===== src/rtl/hack_kbd_pkg.sv =====
// Shared state encoding and named Hack keyboard scancodes for the KBD scheduler.
// Cursor and function keys follow the Hack platform's extended code map.
package hack_kbd_pkg;

  typedef enum logic [1:0] {
    ST_IDLE     = 2'd0,
    ST_PHYS     = 2'd1,
    ST_INJ_HOLD = 2'd2,
    ST_GAP      = 2'd3
  } kbd_state_t;

  localparam logic [7:0] KEY_ENTER = 8'd128;
  localparam logic [7:0] KEY_BKSP  = 8'd129;
  localparam logic [7:0] KEY_LEFT  = 8'd130;
  localparam logic [7:0] KEY_UP    = 8'd131;
  localparam logic [7:0] KEY_RIGHT = 8'd132;
  localparam logic [7:0] KEY_DOWN  = 8'd133;
  localparam logic [7:0] KEY_ESC   = 8'd140;
  localparam logic [7:0] KEY_F1    = 8'd141;
  localparam logic [7:0] KEY_F12   = 8'd152;

endpackage


===== src/rtl/hack_kbd_fifo.sv =====
// Injected-scancode queue with flush; level/empty/full are registered, head is read combinationally.
// Push is refused while full (no bypass at full); zero codes are acknowledged but dropped.
module hack_kbd_fifo #(
  parameter int DEPTH = 16,
  parameter int DW    = 8
) (
  input  logic                   clk,
  input  logic                   rst,
  input  logic                   push_vld,
  input  logic [DW-1:0]          push_dat,
  output logic                   push_rdy,
  input  logic                   pop,
  input  logic                   flush,
  output logic [DW-1:0]          head_dat,
  output logic [$clog2(DEPTH):0] level,
  output logic                   empty
);
  localparam int AW = $clog2(DEPTH);
  localparam int LW = AW + 1;

  logic [AW-1:0] wr_ptr_q, wr_ptr_d, rd_ptr_q, rd_ptr_d;
  logic [LW-1:0] level_q, level_d;
  logic [DW-1:0] mem_q [DEPTH];
  logic [DW-1:0] mem_d [DEPTH];
  logic          do_push, do_pop;

  assign push_rdy = (level_q != LW'(DEPTH));
  assign empty    = (level_q == '0);
  assign level    = level_q;
  assign head_dat = mem_q[rd_ptr_q];
  assign do_push  = push_vld && push_rdy && (push_dat != '0) && !flush;
  assign do_pop   = pop && !empty;

  always_comb begin
    wr_ptr_d = wr_ptr_q;
    rd_ptr_d = rd_ptr_q;
    level_d  = level_q;
    mem_d    = mem_q;
    if (flush) begin
      wr_ptr_d = '0;
      rd_ptr_d = '0;
      level_d  = '0;
    end else begin
      if (do_push) begin
        mem_d[wr_ptr_q] = push_dat;
        wr_ptr_d        = wr_ptr_q + AW'(1);
      end
      if (do_pop) begin
        rd_ptr_d = rd_ptr_q + AW'(1);
      end
      case ({do_push, do_pop})
        2'b10:   level_d = level_q + LW'(1);
        2'b01:   level_d = level_q - LW'(1);
        default: level_d = level_q;
      endcase
    end
  end

  always_ff @(posedge clk or posedge rst) begin
    if (rst) begin
      wr_ptr_q <= '0;
      rd_ptr_q <= '0;
      level_q  <= '0;
    end else begin
      wr_ptr_q <= wr_ptr_d;
      rd_ptr_q <= rd_ptr_d;
      level_q  <= level_d;
    end
  end

  // Storage needs no reset: only entries covered by level are ever read.
  always_ff @(posedge clk) begin
    mem_q <= mem_d;
  end

endmodule


===== src/rtl/hack_kbd_scheduler.sv =====
// Arbitrates the Hack KBD register between the physical keyboard and a queued injected-text stream.
// Outputs registered (1-cycle latency); inj_ready drops only when the queue is full.
module hack_kbd_scheduler
  import hack_kbd_pkg::*;
#(
  parameter int HOLD_CYCLES = 500000,
  parameter int GAP_CYCLES  = 250000,
  parameter int FIFO_DEPTH  = 16
) (
  input  logic                        clk,
  input  logic                        reset,
  input  logic [7:0]                  phys_code,
  input  logic                        inj_valid,
  input  logic [7:0]                  inj_code,
  output logic                        inj_ready,
  input  logic                        inj_flush,
  output logic [15:0]                 kbd_out,
  output logic [$clog2(FIFO_DEPTH):0] fifo_level,
  output logic                        busy
);
  localparam int MAXC = (HOLD_CYCLES > GAP_CYCLES) ? HOLD_CYCLES : GAP_CYCLES;
  localparam int CW   = (MAXC > 1) ? $clog2(MAXC) : 1;

  kbd_state_t    state_q, state_d;
  logic [CW-1:0] cnt_q, cnt_d;
  logic [7:0]    kbd_q, kbd_d;
  logic [7:0]    head_dat;
  logic          fifo_empty;
  logic          pop;

  hack_kbd_fifo #(
    .DEPTH (FIFO_DEPTH),
    .DW    (8)
  ) u_fifo (
    .clk      (clk),
    .rst      (reset),
    .push_vld (inj_valid),
    .push_dat (inj_code),
    .push_rdy (inj_ready),
    .pop      (pop),
    .flush    (inj_flush),
    .head_dat (head_dat),
    .level    (fifo_level),
    .empty    (fifo_empty)
  );

  always_comb begin
    state_d = state_q;
    cnt_d   = cnt_q;
    kbd_d   = kbd_q;
    pop     = 1'b0;
    case (state_q)
      ST_IDLE: begin
        kbd_d = '0;
        if (phys_code != '0) begin
          state_d = ST_PHYS;
          kbd_d   = phys_code;
        end else if (!fifo_empty) begin
          pop     = 1'b1;
          state_d = ST_INJ_HOLD;
          kbd_d   = head_dat;
          cnt_d   = CW'(HOLD_CYCLES - 1);
        end
      end
      ST_PHYS: begin
        if (phys_code == '0) begin
          state_d = ST_GAP;
          kbd_d   = '0;
          cnt_d   = CW'(GAP_CYCLES - 1);
        end else begin
          kbd_d = phys_code;
        end
      end
      // Injected keys are never preempted so the program always sees the full hold.
      ST_INJ_HOLD: begin
        if (cnt_q == '0) begin
          state_d = ST_GAP;
          kbd_d   = '0;
          cnt_d   = CW'(GAP_CYCLES - 1);
        end else begin
          cnt_d = cnt_q - CW'(1);
        end
      end
      ST_GAP: begin
        kbd_d = '0;
        if (cnt_q == '0) begin
          state_d = ST_IDLE;
        end else begin
          cnt_d = cnt_q - CW'(1);
        end
      end
      default: begin
        state_d = ST_IDLE;
        kbd_d   = '0;
      end
    endcase
  end

  always_ff @(posedge clk or posedge reset) begin
    if (reset) begin
      state_q <= ST_IDLE;
      cnt_q   <= '0;
      kbd_q   <= '0;
    end else begin
      state_q <= state_d;
      cnt_q   <= cnt_d;
      kbd_q   <= kbd_d;
    end
  end

  assign kbd_out = {8'h00, kbd_q};
  assign busy    = (state_q != ST_IDLE);

endmodule

===== config.mk =====
export PLATFORM = asap7
export DESIGN_NAME = hack_kbd_scheduler
export DESIGN_NICKNAME = d
export VERILOG_FILES = /design/src/rtl/hack_kbd_pkg.sv /design/src/rtl/hack_kbd_fifo.sv /design/src/rtl/hack_kbd_scheduler.sv
export SDC_FILE = /design/constraint.sdc
export NUM_CORES = 1
export LEC_CHECK = 0
export ABC_AREA = 1
export ABC_CLOCK_PERIOD_IN_PS = 530
export BUFFER_PORTS_ARGS = -buffer_cell BUFx2_ASAP7_75t_R
export CORE_MARGIN = 2
export CORE_UTILIZATION = 40
export CORNER = TC
export DETAILED_ROUTE_END_ITERATION = 12
export GPL_TIMING_DRIVEN = 0
export PLACE_DENSITY = 0.64
export SLEW_MARGIN = 30
export SYNTH_ARGS = -nofsm -noshare
export SYNTH_HDL_FRONTEND = slang
export SYNTH_SLANG_ARGS = --single-unit

===== constraint.sdc =====
# times in ps, capacitances in fF
create_clock -name clk -period 530 [get_ports clk]
set_input_delay 0 -clock clk [delete_from_list [all_inputs] [get_ports clk]]
set_output_delay 0 -clock clk [all_outputs]
set_load 2 [all_outputs]

# After elaboration in Yosys (flattened, before gate mapping)
# Cells that the tools add are included.
totals:
  elab_cells: 98
  ff_bits: 170
classes:
  mux: 32
  n_reduce_logical: 20
  add_sub_neg: 5
  n_eq_ne: 13
  magnitude_cmp: 3
  bitwise_logic: 3
op_table:
  columns: ["op", "count"]
  rows:
  - ["128-bit bitwise mux", 1]
  - ["19-bit 2-to-1 mux", 5]
  - ["19-bit case mux with 4 select lines", 1]
  - ["8-bit 2-to-1 mux", 7]
  - ["8-bit binary-select mux with 4-bit select", 1]
  - ["8-bit demux with 4-bit select", 1]
  - ["8-bit case mux with 4 select lines", 1]
  - ["19-bit zero test", 1]
  - ["19-bit by 1-bit subtractor with 19-bit output (second input constant)", 1]
  - ["4-bit 2-to-1 mux", 4]
  - ["8-bit nonzero test", 2]
  - ["2-bit != test (second input constant)", 6]
  - ["5-bit greater-or-equal comparator (second input constant)", 2]
  - ["2-bit 2-to-1 mux", 5]
  - ["4-bit NOT with 5-bit output", 2]
  - ["5-bit case mux with 2 select lines", 1]
  - ["4-bit by 1-bit adder with 4-bit output (second input constant)", 2]
  - ["8-bit zero test", 1]
  - ["2-bit case mux with 4 select lines", 1]
  - ["4-bit AND reduction", 2]
  - ["2-bit == test (second input constant)", 3]
  - ["2-bit nonzero test", 3]
  - ["5-bit by 1-bit adder with 5-bit output (second input constant)", 1]
  - ["1-bit logical AND", 5]
  - ["other kinds (13)", 17]

# Depth between registers and ports, before layout
# Gate-level depths: netlist (run 1).
depth:
  ltp_word: 8
  mapped_depth: 13

# By module
# Synthesis (run 1) repeated with hierarchy kept, for this count alone.
unflattened:
  cells_unflattened: 1141
  hier_area_um2: 148.993
by_module_without_submodules:
  columns: ["module", "seq_area_each_um2", "cells_per_inst", "instances", "area_per_inst_um2"]
  rows:
  - ["hack_kbd_fifo", 42.253, 927, 1, 119.833]
  - ["hack_kbd_scheduler", 10.993, 214, 1, 29.160]

# Worst setup path before layout (run 1)
# No wires, ideal clock.
synth_path:
  kind: "reg-to-reg"
  from: "register u_fifo.level_q[2], in the netlist u_fifo.level[2]"
  to: "register u_fifo.level_q[4], in the netlist u_fifo.level[4]"
  arrival_ps: 335.8
  t_required_ps: 509.4
  stages_incl_launch_ff: 12
  setup_slack_ps: 173.5
  setup_time_ps: 20.6
  period_less_slack_ps: 356.5
  path_buffers: 0
  cell_sequence: "DFFASRHQNx1 -> AND4x2 -> NAND2x1 -> AND2x2 -> NAND2x2 -> FAx1 -> INVx1 -> NOR2x1 -> NAND3x1 -> AOI21x1 -> AND2x2 -> NOR2x1"
synth_via:
  elab_chain_len: 8
  word_cells_on_any_way: 17
  classes_between: "2 x add/sub; 3 x eq/ne; 5 x mux; 7 x reduce/logical"
synth_rtl:
  columns: ["element", "line_no", "source"]
  rows:
  - ["start, declared", "hack_kbd_fifo.sv:22", "logic [LW-1:0] level_q, level_d;"]
  - ["start signal, assigned", "hack_kbd_fifo.sv:67", "level_q <= level_d;"]
  - ["5-bit zero test", "hack_kbd_fifo.sv:28", "assign empty = (level_q == '0);"]
  - ["1-bit 2-to-1 mux", "hack_kbd_scheduler.sv:58", "end else if (!fifo_empty) begin"]
  - ["1-bit 2-to-1 mux", "hack_kbd_scheduler.sv:55", "if (phys_code != '0) begin"]
  - ["1-bit 2-to-1 mux", "hack_kbd_scheduler.sv:52", "case (state_q)"]
  - ["1-bit logical AND", "hack_kbd_fifo.sv:32", "assign do_pop = pop && !empty;"]
  - ["2-bit by 1-bit == test with 1-bit output / 2-bit == test (equally long branches)", "hack_kbd_fifo.sv:51", "case ({do_push, do_pop})"]
  - ["5-bit case mux with 2 select lines", "hack_kbd_fifo.sv:51", null]
  - ["5-bit 2-to-1 mux", "hack_kbd_fifo.sv:39", "if (flush) begin"]
# Parallel ways exist; a longest one is shown, timed or not.
# A chain may end at the register's enable or synchronous reset.

# Worst setup path after layout (run 1)
# Ends and elaborated chain as after synthesis.

==> results.md, run 1 <==
CTS:
- The clock passes through at most 2 buffers.
- The number of clock sinks is between 150 and 200.
- The root buffer cell is BUFx4.
- The number of H-tree levels is 4.
- In this run, CTS created clock tree buffers numbering 17.
- The clock latency reported for the late side of the worst-skew pair is 89 ps.
- The number of instances resized during post-cts repair is 0.
- After clock tree synthesis, the clock-pin slew on the worst setup and hold paths is 23 ps.
- TritonCTS built the clock tree.

Critical path:
- The worst setup path is of the reg2reg kind.
- In this design, the stage delay of the slowest critical-path cell is 80 ps.
- For this design, the slowest cell found on the critical path is DFFASRHQNx1.
- The sort of element at the end of the critical path is a flop.
- The kind of start point of the critical path is a flop.
- The signal on the critical path passes through AND4x2 > NAND2x1 > AND2x2 > NAND2x2 > FAx1 > INVx1 > NOR2x1 > NAND3x1 > AOI21x1 > AND2x2 > NOR2x1.
- The data required time at the worst endpoint is 601 ps.
- The kind of cell adding the most delay to the critical path is simple AND/OR/NAND/NOR gates.
- The data arrival time of the worst path is 454 ps.
- The peak fanout along the critical path is 5.
- The number of buffers and inverters on the critical path is 1.

Timing:
- The final-report setup violation count is 0.
- Between clock sinks in the finished design, the worst skew comes to 7.46 ps.
- Setup repair after global routing left no endpoint under its margin.
- At the pin with the least slew margin, the transition time is 123 ps.
- The final total negative setup slack is 0 ps.
- The fmax is 2610 MHz.
- The count of final max-slew check failures is 0.
- The worst slew slack as a fraction of its limit is about three fifths.
- The worst path needs 383 ps of the cycle, external delays included.
- The number of hold-slack violations in the final timing report is 0.
- After layout, the worst path uses 72.2% of the clock period.
- After layout, the worst setup slack is approximately 150 ps.

Die:
- The die covers 490 sq um.
- The number of top-level pins is 43.
- The initial utilization of the core area, before any placement, comes to 40.9%.
- The number of core rows is 66.
- After floorplanning, the core was sized to cover 321 sq um.
- Measured along the y axis, the die boundary spans between 20 and 25 um.
- The overall die width is 22.1 um.

Global route:
- The number of global-route vias before repair is 8349.
- The first-pass GRT wire length is 4500 um.
- Summed over all layers, the global routing overflow is 0.
- In the global route stage, overall resource usage came out at ~7.3%.
- Entering global routing, the biggest net connects 23 pins.

Run:
- The max capacitance violation total is 0.

Yosys:
- Of all flip-flops after synthesis, the portion carrying an async set or reset was 24.7%.
- The average cell area after synthesis is 0.133 sq um.
- Synthesis handed over a netlist of about 990 instances.
- The synthesized netlist occupies a cell area of ~130 sq um.
- The most used flip-flop cell after synthesis is DFFHQNx1.
- For this run, the number of Yosys warnings is 1.
- The register bit total from synthesis is 170.
- The number of distinct standard cells referenced by the synthesized netlist is between 40 and 50.
- Summing the sequential cell areas from Yosys gives between 40% and 50% of the chip area.

Routing:
- The total wire length after detailed routing is 2940 um.
- Dividing the detail-routed wire length by the instance count gives 2.24 um.
- The routed design uses 1450 um of M3 wire.
- The first TritonRoute pass finished after 4 iterations.
- The number of DRC markers after the initial detailed-route iteration is 147.
- The total M4 wirelength after detailed routing is approximately 220 um.
- The total routed wire length on the M2 layer is 1220 um.
- The total DRC errors in the routed layout is 0.
- The post-detailed-route count of antenna-violating nets is 0.
- Detailed routing inserted a total of 9007 vias.
- Dividing the detail-routed via count by the number of cells gives a little under 7.

Placed design:
- The routability-driven placement congestion ratio is 0.578.
- The count of buffers inserted at the top-level ports is 26.
- Prior to clock tree synthesis, the placed netlist has a worst setup slack of between 100 and 150 ps.
- Detailed placement ended at an HPWL of 2090 um.

Layout:
- The library cells used most frequently in the layout, excluding fill and tap cells, are AO21x1 (173), BUFx2 (156), DFFHQNx1 (128).
- The number of filler instances in the final layout is roughly 1700.
- The sequential cells in the finished layout cover a total of 53.2 sq um.
- The proportion of layout cells with a drive suffix above 1 is 31.9%.
- The number of nets in the layout is 1189.
- The post-synthesis to final-layout area growth is 16.2%.
- The most common cell after layout, fill and taps aside is AO21x1.
- The total inserted antenna cells is 0.
- In the final layout, the multi-input gates occupy 67.7 sq um.

Pwr:
- The maximum vdd drop is about 2.4 mV.
- Total power for the finished layout comes to ~1.2 mW.
- Power spread over the standard cell area amounts to 7610 nW/um^2.
- The static leakage power is ~140 nW.

Status:
- The flow ran to the end, and the final reports show no timing, DRC or antenna violations.

Hold path:
- The class of the tightest hold or removal check is in2reg.
## through the flow
step / hold slack, ps / std cells / util, % / cell area (sq um)
final: 0.653 / 1312 / 47.5 / 153
after detailed placement: 4.62 / 1196 / 43.5 / 140
after global routing: 0.574 / 1312 / 47.5 / 153
after floorplan: -4.50 / 1036 / - / 134
after CTS: 0.226 / 1311 / 47.5 / 153
after global placement: 24.7 / 1194 / 43.3 / 139
## registers in the layout, summed over array words and instances, names as in the netlist
signal / flops
u_fifo.rd_ptr_q: 4
state_q: 2
u_fifo.mem_q: 128
cnt_q: 19
u_fifo.level: 5
u_fifo.wr_ptr_q: 4
kbd_q: 8
## path summary, 6_finish.rpt
path,endpoint,slack [ps],start,depth (start not counted)
worst max-delay path,u_fifo.level[4],147,u_fifo.level[2],11
worst min-delay path,u_fifo.mem_q[86],0.7,inj_code[6],6
worst max register to register,u_fifo.level[4],147,u_fifo.level[2],11
worst min register to register,u_fifo.mem_q[107],50,u_fifo.mem_q[107],1
max in group asynchronous,cnt_q[17],427,reset,10
min in group asynchronous,u_fifo.level[3],14,reset,8
## Yosys cell counts (all sizes together), types with 2 or more instances
cell         n  area, sq um
DFFASRHQN   42         15.9
AOI211       2        0.350
AO21       188         16.7
OA21        47         4.80
NAND2      121         11.0
NOR2       130         12.2
AOI22        2        0.292
OAI22       16         2.33
BUF         80         8.11
INV         51         2.30
NAND3        6         1.09
XOR2         7         1.12
NOR3         4        0.773
AO22         2        0.262
AOI21       11         1.28
AND3        17         1.49
OAI21       67         7.81
FA           2        0.408
AND2        52         4.67
DFFHQN     128         37.3
OR3          5        0.437
## kinds of logic (layout without fill, tap and decap cells)
kind of cell,count (synthesis),after routing,synth area share [%]
AO/OA/AOI/OAI,337,337,25.9
AND/OR/NAND/NOR,338,338,24.3
XOR/XNOR,8,8,0.976
other,2,50,0.0666
adder cells (fa/ha/maj),2,2,0.311
flip-flops,170,170,40.5
buffers and inverters,131,275,7.92
## cell type report
cell class                 count  area share [%]
clock inverter                14            2.12
sequential                   170            34.9
buffer                        80            5.31
inverter                      51            1.52
clock buffer                  18            2.34
multi-input combinational    685            44.3
tap                          132            2.52
timing repair buffer         112            5.58
tie                           50            1.43
## tightest hold or removal path, stage by stage
cell	delay [ps]
BUFx2	15
BUFx2	18
BUFx6f	16
BUFx2	28
NAND2x1	19
OAI21x1	8
## repair_timing
action,4_1_cts,5_1_grt
endpoints found under the setup margin,0,0
endpoints found under the hold margin,192,2
setup buffers,0,0
hold buffers,83,1
## power breakdown
group	internal, mW	switching, mW
clock	0.164	0.184
combinational	0.138	0.138
sequential	0.479	0.0582
## layer usage
metal	track usage, %	vias to the layer above	part of all wire, %
M1	-	3542	-
M2	17.5	5036	41
M3	15.0	392	49
M4	1.67	35	7.5
M5	1.36	2	1.5
M6	0	0	0
M7	0	-	0
No activity file was read; power rests on OpenSTA's default activity.
==> inputs of run 2 (changes only) <==
Settings changed: ABC_CLOCK_PERIOD_IN_PS 530 to 380.
Clock period 530 ps to 380 ps, I/O delays scaled along.
==> results.md, run 2 (synthesis results as in run 1) <==
Die:
- Row generation in the floorplan step produced 66 rows.
- The area of the die is between 400 and 500 sq um.
- The overall die height is 22.1 um.
- The effective utilization at floorplan is 40.9%.
- The area of the core is 321 sq um.
- The number of top-level pins is 43.
- From left edge to right edge, the die measures 22.1 um.

Routing:
- After detailed routing, the average wire length per cell comes to 2.24 um.
- The first routing iteration left 158 violations.
- After detailed routing, the number of remaining DRC violations is 0.
- For this block, the routed nets add up to 2950 um of wire.
- The via density per instance is 6.90.
- Once detail routing completed, the nets flagged for antenna violations numbered 0.
- The total number of vias is around 9100.
- The number of detailed-routing iterations run before antenna repair is 4.

Critical path:
- The critical path goes through BUFx3 > AND2x2 > AND2x2 > AND2x2 > NAND2x2 > FAx1 > INVx1 > NOR2x1 > NAND3x1 > AOI21x1 > AND2x2 > NOR2x1.
- The classification of the worst setup path is reg2reg.
- The data required time at the worst endpoint is 447 ps.
- In this run the worst setup path begins at state_q[1].
- The number of buffer and inverter stages on the critical path is 2.
- The startpoint of the most critical register-to-register path is state_q[1].
- STA puts the critical path data arrival time at 445 ps.
- In this design, the critical path's most frequently occurring cell is AND2x2.
- STA classifies the critical path startpoint as a flop.
- The sort of element at the end of the critical path is a flop.
- On the critical path the largest part of the delay comes from simple AND/OR/NAND/NOR gates.
- Of all nets on the critical path, the largest fanout is 10.
- The largest stage delay on the critical path is between 50 and 60 ps.
- For this design, the slowest cell found on the critical path is DFFASRHQNx1.

Layout:
- The most common cell after layout, fill and taps aside is AO21x1.
- Leaving out fill and tap cells, the most frequent cells in the layout are AO21x1 (173), BUFx2 (156), DFFHQNx1 (128).
- For this run, the post-layout net count is between 1000 and 1500.
- The largest registers in the layout are u_fifo.mem_q x128, cnt_q x19, kbd_q x8.
- The register ranked first by flip-flop count is u_fifo.mem_q.
- Compared with the post-synthesis result, the final layout area differs by 16.5%.
- The share of the core filled with cells in the final layout is 47.6%.
- The proportion of layout cells with a drive suffix above 1 is 32.2%.
- The register with the most flip-flops in the layout has between 100 and 150 of them.
- After routing the design area is ~150 sq um.
- The flip-flop and latch area is 53.2 sq um.
- The number of filler instances in the final layout is roughly 1700.
- 0 antenna diodes ended up in the layout.
- The area of the multi-input gates is 67.7 sq um.

Status:
- The flow ran to the end, but the final reports show violations.
- The final reports fail on hold timing.

Timing:
- The worst slew slack as a fraction of its limit is 62.1%.
- Across the routed clock network, the largest skew measured is 7.72 ps.
- The count of final max-slew check failures was 0.
- Setup repair after global routing could not meet its margin everywhere.
- After layout, the worst path uses 99.3% of the clock period.
- The worst setup slack after layout is 2.47 ps.
- After routing, the total negative slack on setup checks comes to 0 ps.
- The fmax is 2650 MHz.
- For the finished layout, the period the worst path requires is roughly 380 ps.
- The number of hold-slack violations in the final timing report came to 1.
- The transition time at the pin with the least slew margin is around 120 ps.
- Setup violations remaining at the end of the flow were counted as 0.
- The worst hold-check slack is -0.382 ps.

Pwr:
- For this design the total switching power over the nets is roughly 0.53 mW.
- The worst-case IR drop observed on VDD is 3.44 mV.
- The portion of total power attributed to sequential cells is 46.0%.
- The clock share of power is ~30%.
- The total power density per cell area is 10600 nW/um^2.
- The fraction of power consumed by combinational cells is 24.1%.
- In this run switching power makes up 32.8% of total power.
- The static leakage power is around 140 nW.
- The internal power of the cells totals 1.09 mW.

Global route:
- The largest net degree at the start of global routing is 23.
- After global routing the overflow that remains totals 0.
- For this run, the total global-route usage over all layers was measured as 7.35%.
- Global routing consumed, on the M3 layer, between 10% and 20% of the routing resources.
- After global routing, the most crowded layer is M2.
- The number of global-route vias before repair was 8355.
- The first-pass GRT wire length is roughly 4500 um.
- Global routing consumed, on the M2 layer, 17.5% of the routing resources.
- Global routing used 1.68% of the available M4 tracks.

CTS:
- The clock latency reported for the late side of the worst-skew pair is 90 ps.
- Clock-pin slew was measured on the worst setup and hold paths at 23 ps.
- The number of clock sinks is 170.
- TritonCTS created 17 clock buffers.
- The clock tree synthesis step divided the H-tree into 4 levels.
- Clock tree synthesis selected as its root buffer the cell BUFx4.
- The maximum number of buffers from clock root to sink is 2.
- The clock tree from TritonCTS is done.

Placed design:
- The post-place setup slack is -1.77 ps.
- The placed standard-cell area is around 140 sq um.
- The count of buffers added on input and output ports is 26.
- The routability-driven placement congestion ratio is 0.578.
- The HPWL after detailed placement is around 2100 um.

Hold path:
- The tightest min-delay check is of the in2reg type.
- The startpoint identified for the worst hold timing path is inj_code[6].

Run:
- The max capacitance violation total is 0.
==> run 2: cell type report <==
type                    instances  share of cell area (%)
plain buffers                  80                    5.30
clock buffers                  18                    2.33
clock inverters                14                    2.11
inverters                      51                    1.51
multi-input cells             685                    44.2
flip-flops and latches        170                    34.8
well taps                     132                    2.52
tie cells                      50                    1.43
repair buffers                116                    5.79
==> run 2: metal layers <==
layer  share of wire (%)  up-vias  routed length, um
M7                     0        -                  0
M6                     0        0                  0
M5                   1.7        2                 49
M4                   7.4       36                218
M3                    49      398               1460
M2                    41     5100               1220
M1                     -     3550                  -
==> run 2: final timing paths <==
check | endpoint | depth (start not counted) | slack [ps]
worst max-delay path | u_fifo.level[4] | 12 | 2
worst min-delay path | u_fifo.mem_q[86] | 6 | -0.4
worst max register to register | u_fifo.level[4] | 12 | 2
worst min register to register | u_fifo.mem_q[107] | 1 | 50
max in group asynchronous | cnt_q[17] | 10 | 278
min in group asynchronous | u_fifo.level[3] | 8 | 13
==> run 2: tightest hold or removal path: stages <==
cell	delay [ps]
BUFx2	15
BUFx2	18
BUFx6f	16
BUFx2	28
NAND2x1	19
OAI21x1	8
==> run 2: power groups by stage <==
stage | Combinational [mW] | Clock [mW] | Sequential, mW
after global routing | 0.411 | 0.506 | 0.754
after CTS | 0.386 | 0.488 | 0.750
after global placement | 0.361 | 0 | 0.768
after detailed placement | 0.366 | 0 | 0.769
final | 0.391 | 0.486 | 0.748
after floorplan | 0.319 | 0 | 0.758
==> run 2: what timing repair did <==
action | 4_1_cts | 5_1_grt
endpoints found under the hold margin | 192 | 2
setup buffers | 1 | 3
endpoints found under the setup margin | 1 | 8
hold buffers | 83 | 1
gates resized for setup | 0 | 0
==> run 2: per-stage QoR <==
step / total power [mW] / instances / hold WS (ps)
2_1_floorplan: 1.08 / 1036 / -4.50
3_3_place_gp: 1.13 / 1194 / 24.7
3_5_place_dp: 1.14 / 1196 / 4.62
4_1_cts: 1.62 / 1312 / 0.226
5_1_grt: 1.67 / 1316 / 0.574
6_report: 1.63 / 1316 / -0.382
==> inputs of run 3 (changes only) <==
Settings changed: CORE_ASPECT_RATIO set to 1.2.
==> results.md, run 3 (synthesis results as in run 1) <==
Layout:
- Summing all non-filler instances in the final layout gives an area of 152 sq um.
- The number of nets in the layout is 1188.
- The total inserted antenna cells is 0.
- Fill cells in the final layout number 1643.
- From synthesis to final layout, the design area changed by 15.7%.
- The flip-flop count of the largest register, all copies and words added is about 130.
- Leaving out fill and tap cells, the most frequent cell in the layout is AO21x1.
- In the layout the commonest cells are AO21x1 (173), BUFx2 (155), DFFHQNx1 (128).
- In the final layout, the registers with the most flip-flops are u_fifo.mem_q x128, cnt_q x19, kbd_q x8.
- u_fifo.mem_q holds more flip-flops than any other register.
- Of the cells placed in the final design, the portion with a size suffix greater than 1 is 31.9%.

Placed design:
- The half-perimeter wire length of the detailed placement result is between 2000 and 2500 um.
- At the placement stage, the worst setup path has a slack of -1.12 ps.
- At the end of routability-driven placement, the weighted congestion stood at 0.603.
- The count of buffers inserted at the top-level ports is 26.
- The placed instances occupy a cell area of 140 sq um.

Critical path:
- The worst setup path is launched from a flop.
- The kind of cell adding the most delay to the critical path is simple AND/OR/NAND/NOR gates.
- The data required time at the worst endpoint is 446 ps.
- Along the worst path, the maximum fanout reaches 10.
- The largest stage delay on the critical path is between 80 and 90 ps.
- The setup path with the least slack is of type reg2reg.
- STA puts the critical path data arrival time at about 430 ps.
- The number of buffers and inverters on the critical path is 2.
- Walking the worst path, the cells encountered are NAND2x2 > NOR2x2 > NAND3x1 > NOR3x1 > NAND3x1 > NOR2x2 > AOI21x1 > BUFx6f > BUFx12f > OA21x2.
- STA classifies the critical path endpoint as a flop.
- The largest individual stage delay along the critical path comes from the cell DFFASRHQNx1.

Routing:
- Across all layers, the routed design uses 8943 vias.
- Before antenna repair, the detailed router went through 4 iterations.
- The detailed router finished its first iteration with about 130 violations.
- The total wire length after detailed routing is 2930 um.
- The detail route stage leaves a number of antenna-violating nets equal to 0.
- Dividing the detail-routed via count by the number of cells gives 6.76.
- After detailed routing, the average wire length per cell comes to 2.21 um.
- After detailed routing, the number of remaining DRC violations is 0.

Die:
- The die is about 24 um tall.
- The effective utilization at floorplan is 41.0%.
- between 40 and 50 I/O pins were placed.
- The area of the core is ~320 sq um.
- Row generation in the floorplan step produced slightly above 70 rows.
- The die covers 490 sq um.
- The overall die width is roughly 20 um.

CTS:
- The tree is rooted in a BUFx4.
- TritonCTS built the clock tree.
- The clock transition time at the flip-flop clock pins of the worst setup and hold paths is 17 ps.
- The number of buffers inserted during clock tree synthesis is 17.
- The clock net in this run drives a total of 170 sinks.
- The later pin in the worst-skew pair is clocked with a latency of just under 90 ps.
- The longest clock path from root to sink contains 2 buffers.
- The number of H-tree levels is 4.

Timing:
- Setup repair after global routing left no endpoint under its margin.
- Based on the critical path, the design can be clocked at up to 2720 MHz.
- Setup slack closes at between 10 and 15 ps.
- The worst pin sits at a relative slew slack of 61.9%.
- The routed design could run at a clock period as short as 368 ps.
- Between clock sinks in the finished design, the worst skew comes to 6.85 ps.
- The number of hold-slack violations in the final timing report is 0.
- The count of final max-slew check failures was 0.
- At the pin with the least slew margin, the transition time is 122 ps.
- The final-report setup violation count is 0.
- In the finished design, the share of the clock period the worst path needs comes to 96.8%.

Pwr:
- The worst-case IR drop observed on VDD is between 4 and 5 mV.
- The static leakage power is 143 nW.
- The total power consumption of the routed design is 1.63 mW.
- The total power density per cell area is 10700 nW/um^2.

Run:
- The tool flagged a number of max-cap violations equal to 0.

Global route:
- The remaining global-route overflow is 0.
- The first-pass GRT wire length is 4560 um.
- The total routing resource utilization after global routing is under 10%.
- The number of global-route vias before repair is 8435.
- The largest net degree at the start of global routing is 22.

Hold path:
- The class of the tightest hold or removal check is in2reg.

Status:
- The flow ran to the end, and the final reports show no timing, DRC or antenna violations.
==> run 3: where the power goes <==
part | switching [mW] | internal, mW
clock | 0.219 | 0.275
combinational | 0.192 | 0.193
sequential | 0.0798 | 0.670
==> run 3: final cells by class <==
class                      instances  area (sq um)  share of cell area (%)
buffer                            80          8.11                    5.33
tie                               50          2.19                    1.44
clock inverter                     8          1.05                   0.690
clock buffer                      24          4.83                    3.17
inverter                          51          2.32                    1.52
sequential                       170          53.2                    35.0
timing repair buffer             111          8.50                    5.59
tap                              144          4.20                    2.76
multi-input combinational        685          67.7                    44.5
==> run 3: path summary, 6_finish.rpt <==
| path | from | to | slack [ps] | depth (start not counted) |
|---|---|---|---|---|
| hold reg to reg | u_fifo.mem_q[105] | u_fifo.mem_q[105] | 50 | 1 |
| setup / recovery | cnt_q[0] | cnt_q[15] | 12 | 10 |
| max in group asynchronous | reset | cnt_q[1] | 283 | 10 |
| setup reg to reg | cnt_q[0] | cnt_q[15] | 12 | 10 |
| min in group asynchronous | reset | u_fifo.level[2] | 10 | 8 |
| hold / removal | phys_code[0] | kbd_q[0] | 4 | 7 |
==> run 3: routing by layer <==
layer / wire [um] / global-route usage, % / vias to the layer above
M1: - / - / 3540
M2: 1150 / 15.8 / 4996
M3: 1520 / 16.0 / 358
M4: 184 / 1.64 / 49
M5: 69 / 1.70 / 0
M6: 0 / 0 / 0
M7: 0 / 0 / -
==> run 3: worst register-to-register path: cells and delay by family, from the launching register on <==
family | cells | stage delay (ps)
AND/OR/NAND/NOR | 6 | 168
AO/OA/AOI/OAI | 2 | 43
flip-flops | 1 | 83
buffers and inverters | 2 | 53
==> run 3: stage by stage <==
step / cells / TNS, ps / utilization (%) / hold WS [ps]
floorplan: 1036 / 0 / - / -4.50
CTS: 1322 / 0 / 47.5 / 0.410
global route: 1323 / 0 / 47.5 / 2.35
global placement: 1206 / 0 / 43.6 / 21.8
detailed placement: 1208 / -1.12 / 43.8 / 2.91
finish: 1323 / 0 / 47.5 / 3.96
==> run 3: timing repair <==
item / in CTS / in global routing
gates resized for setup: 0 / 0
hold buffers: 81 / 0
pin swaps: 0 / 1
hold endpoints to repair: 192 / 0
cloned: 0 / 0
endpoints found under the setup margin: 1 / 2
setup buffers: 1 / 1
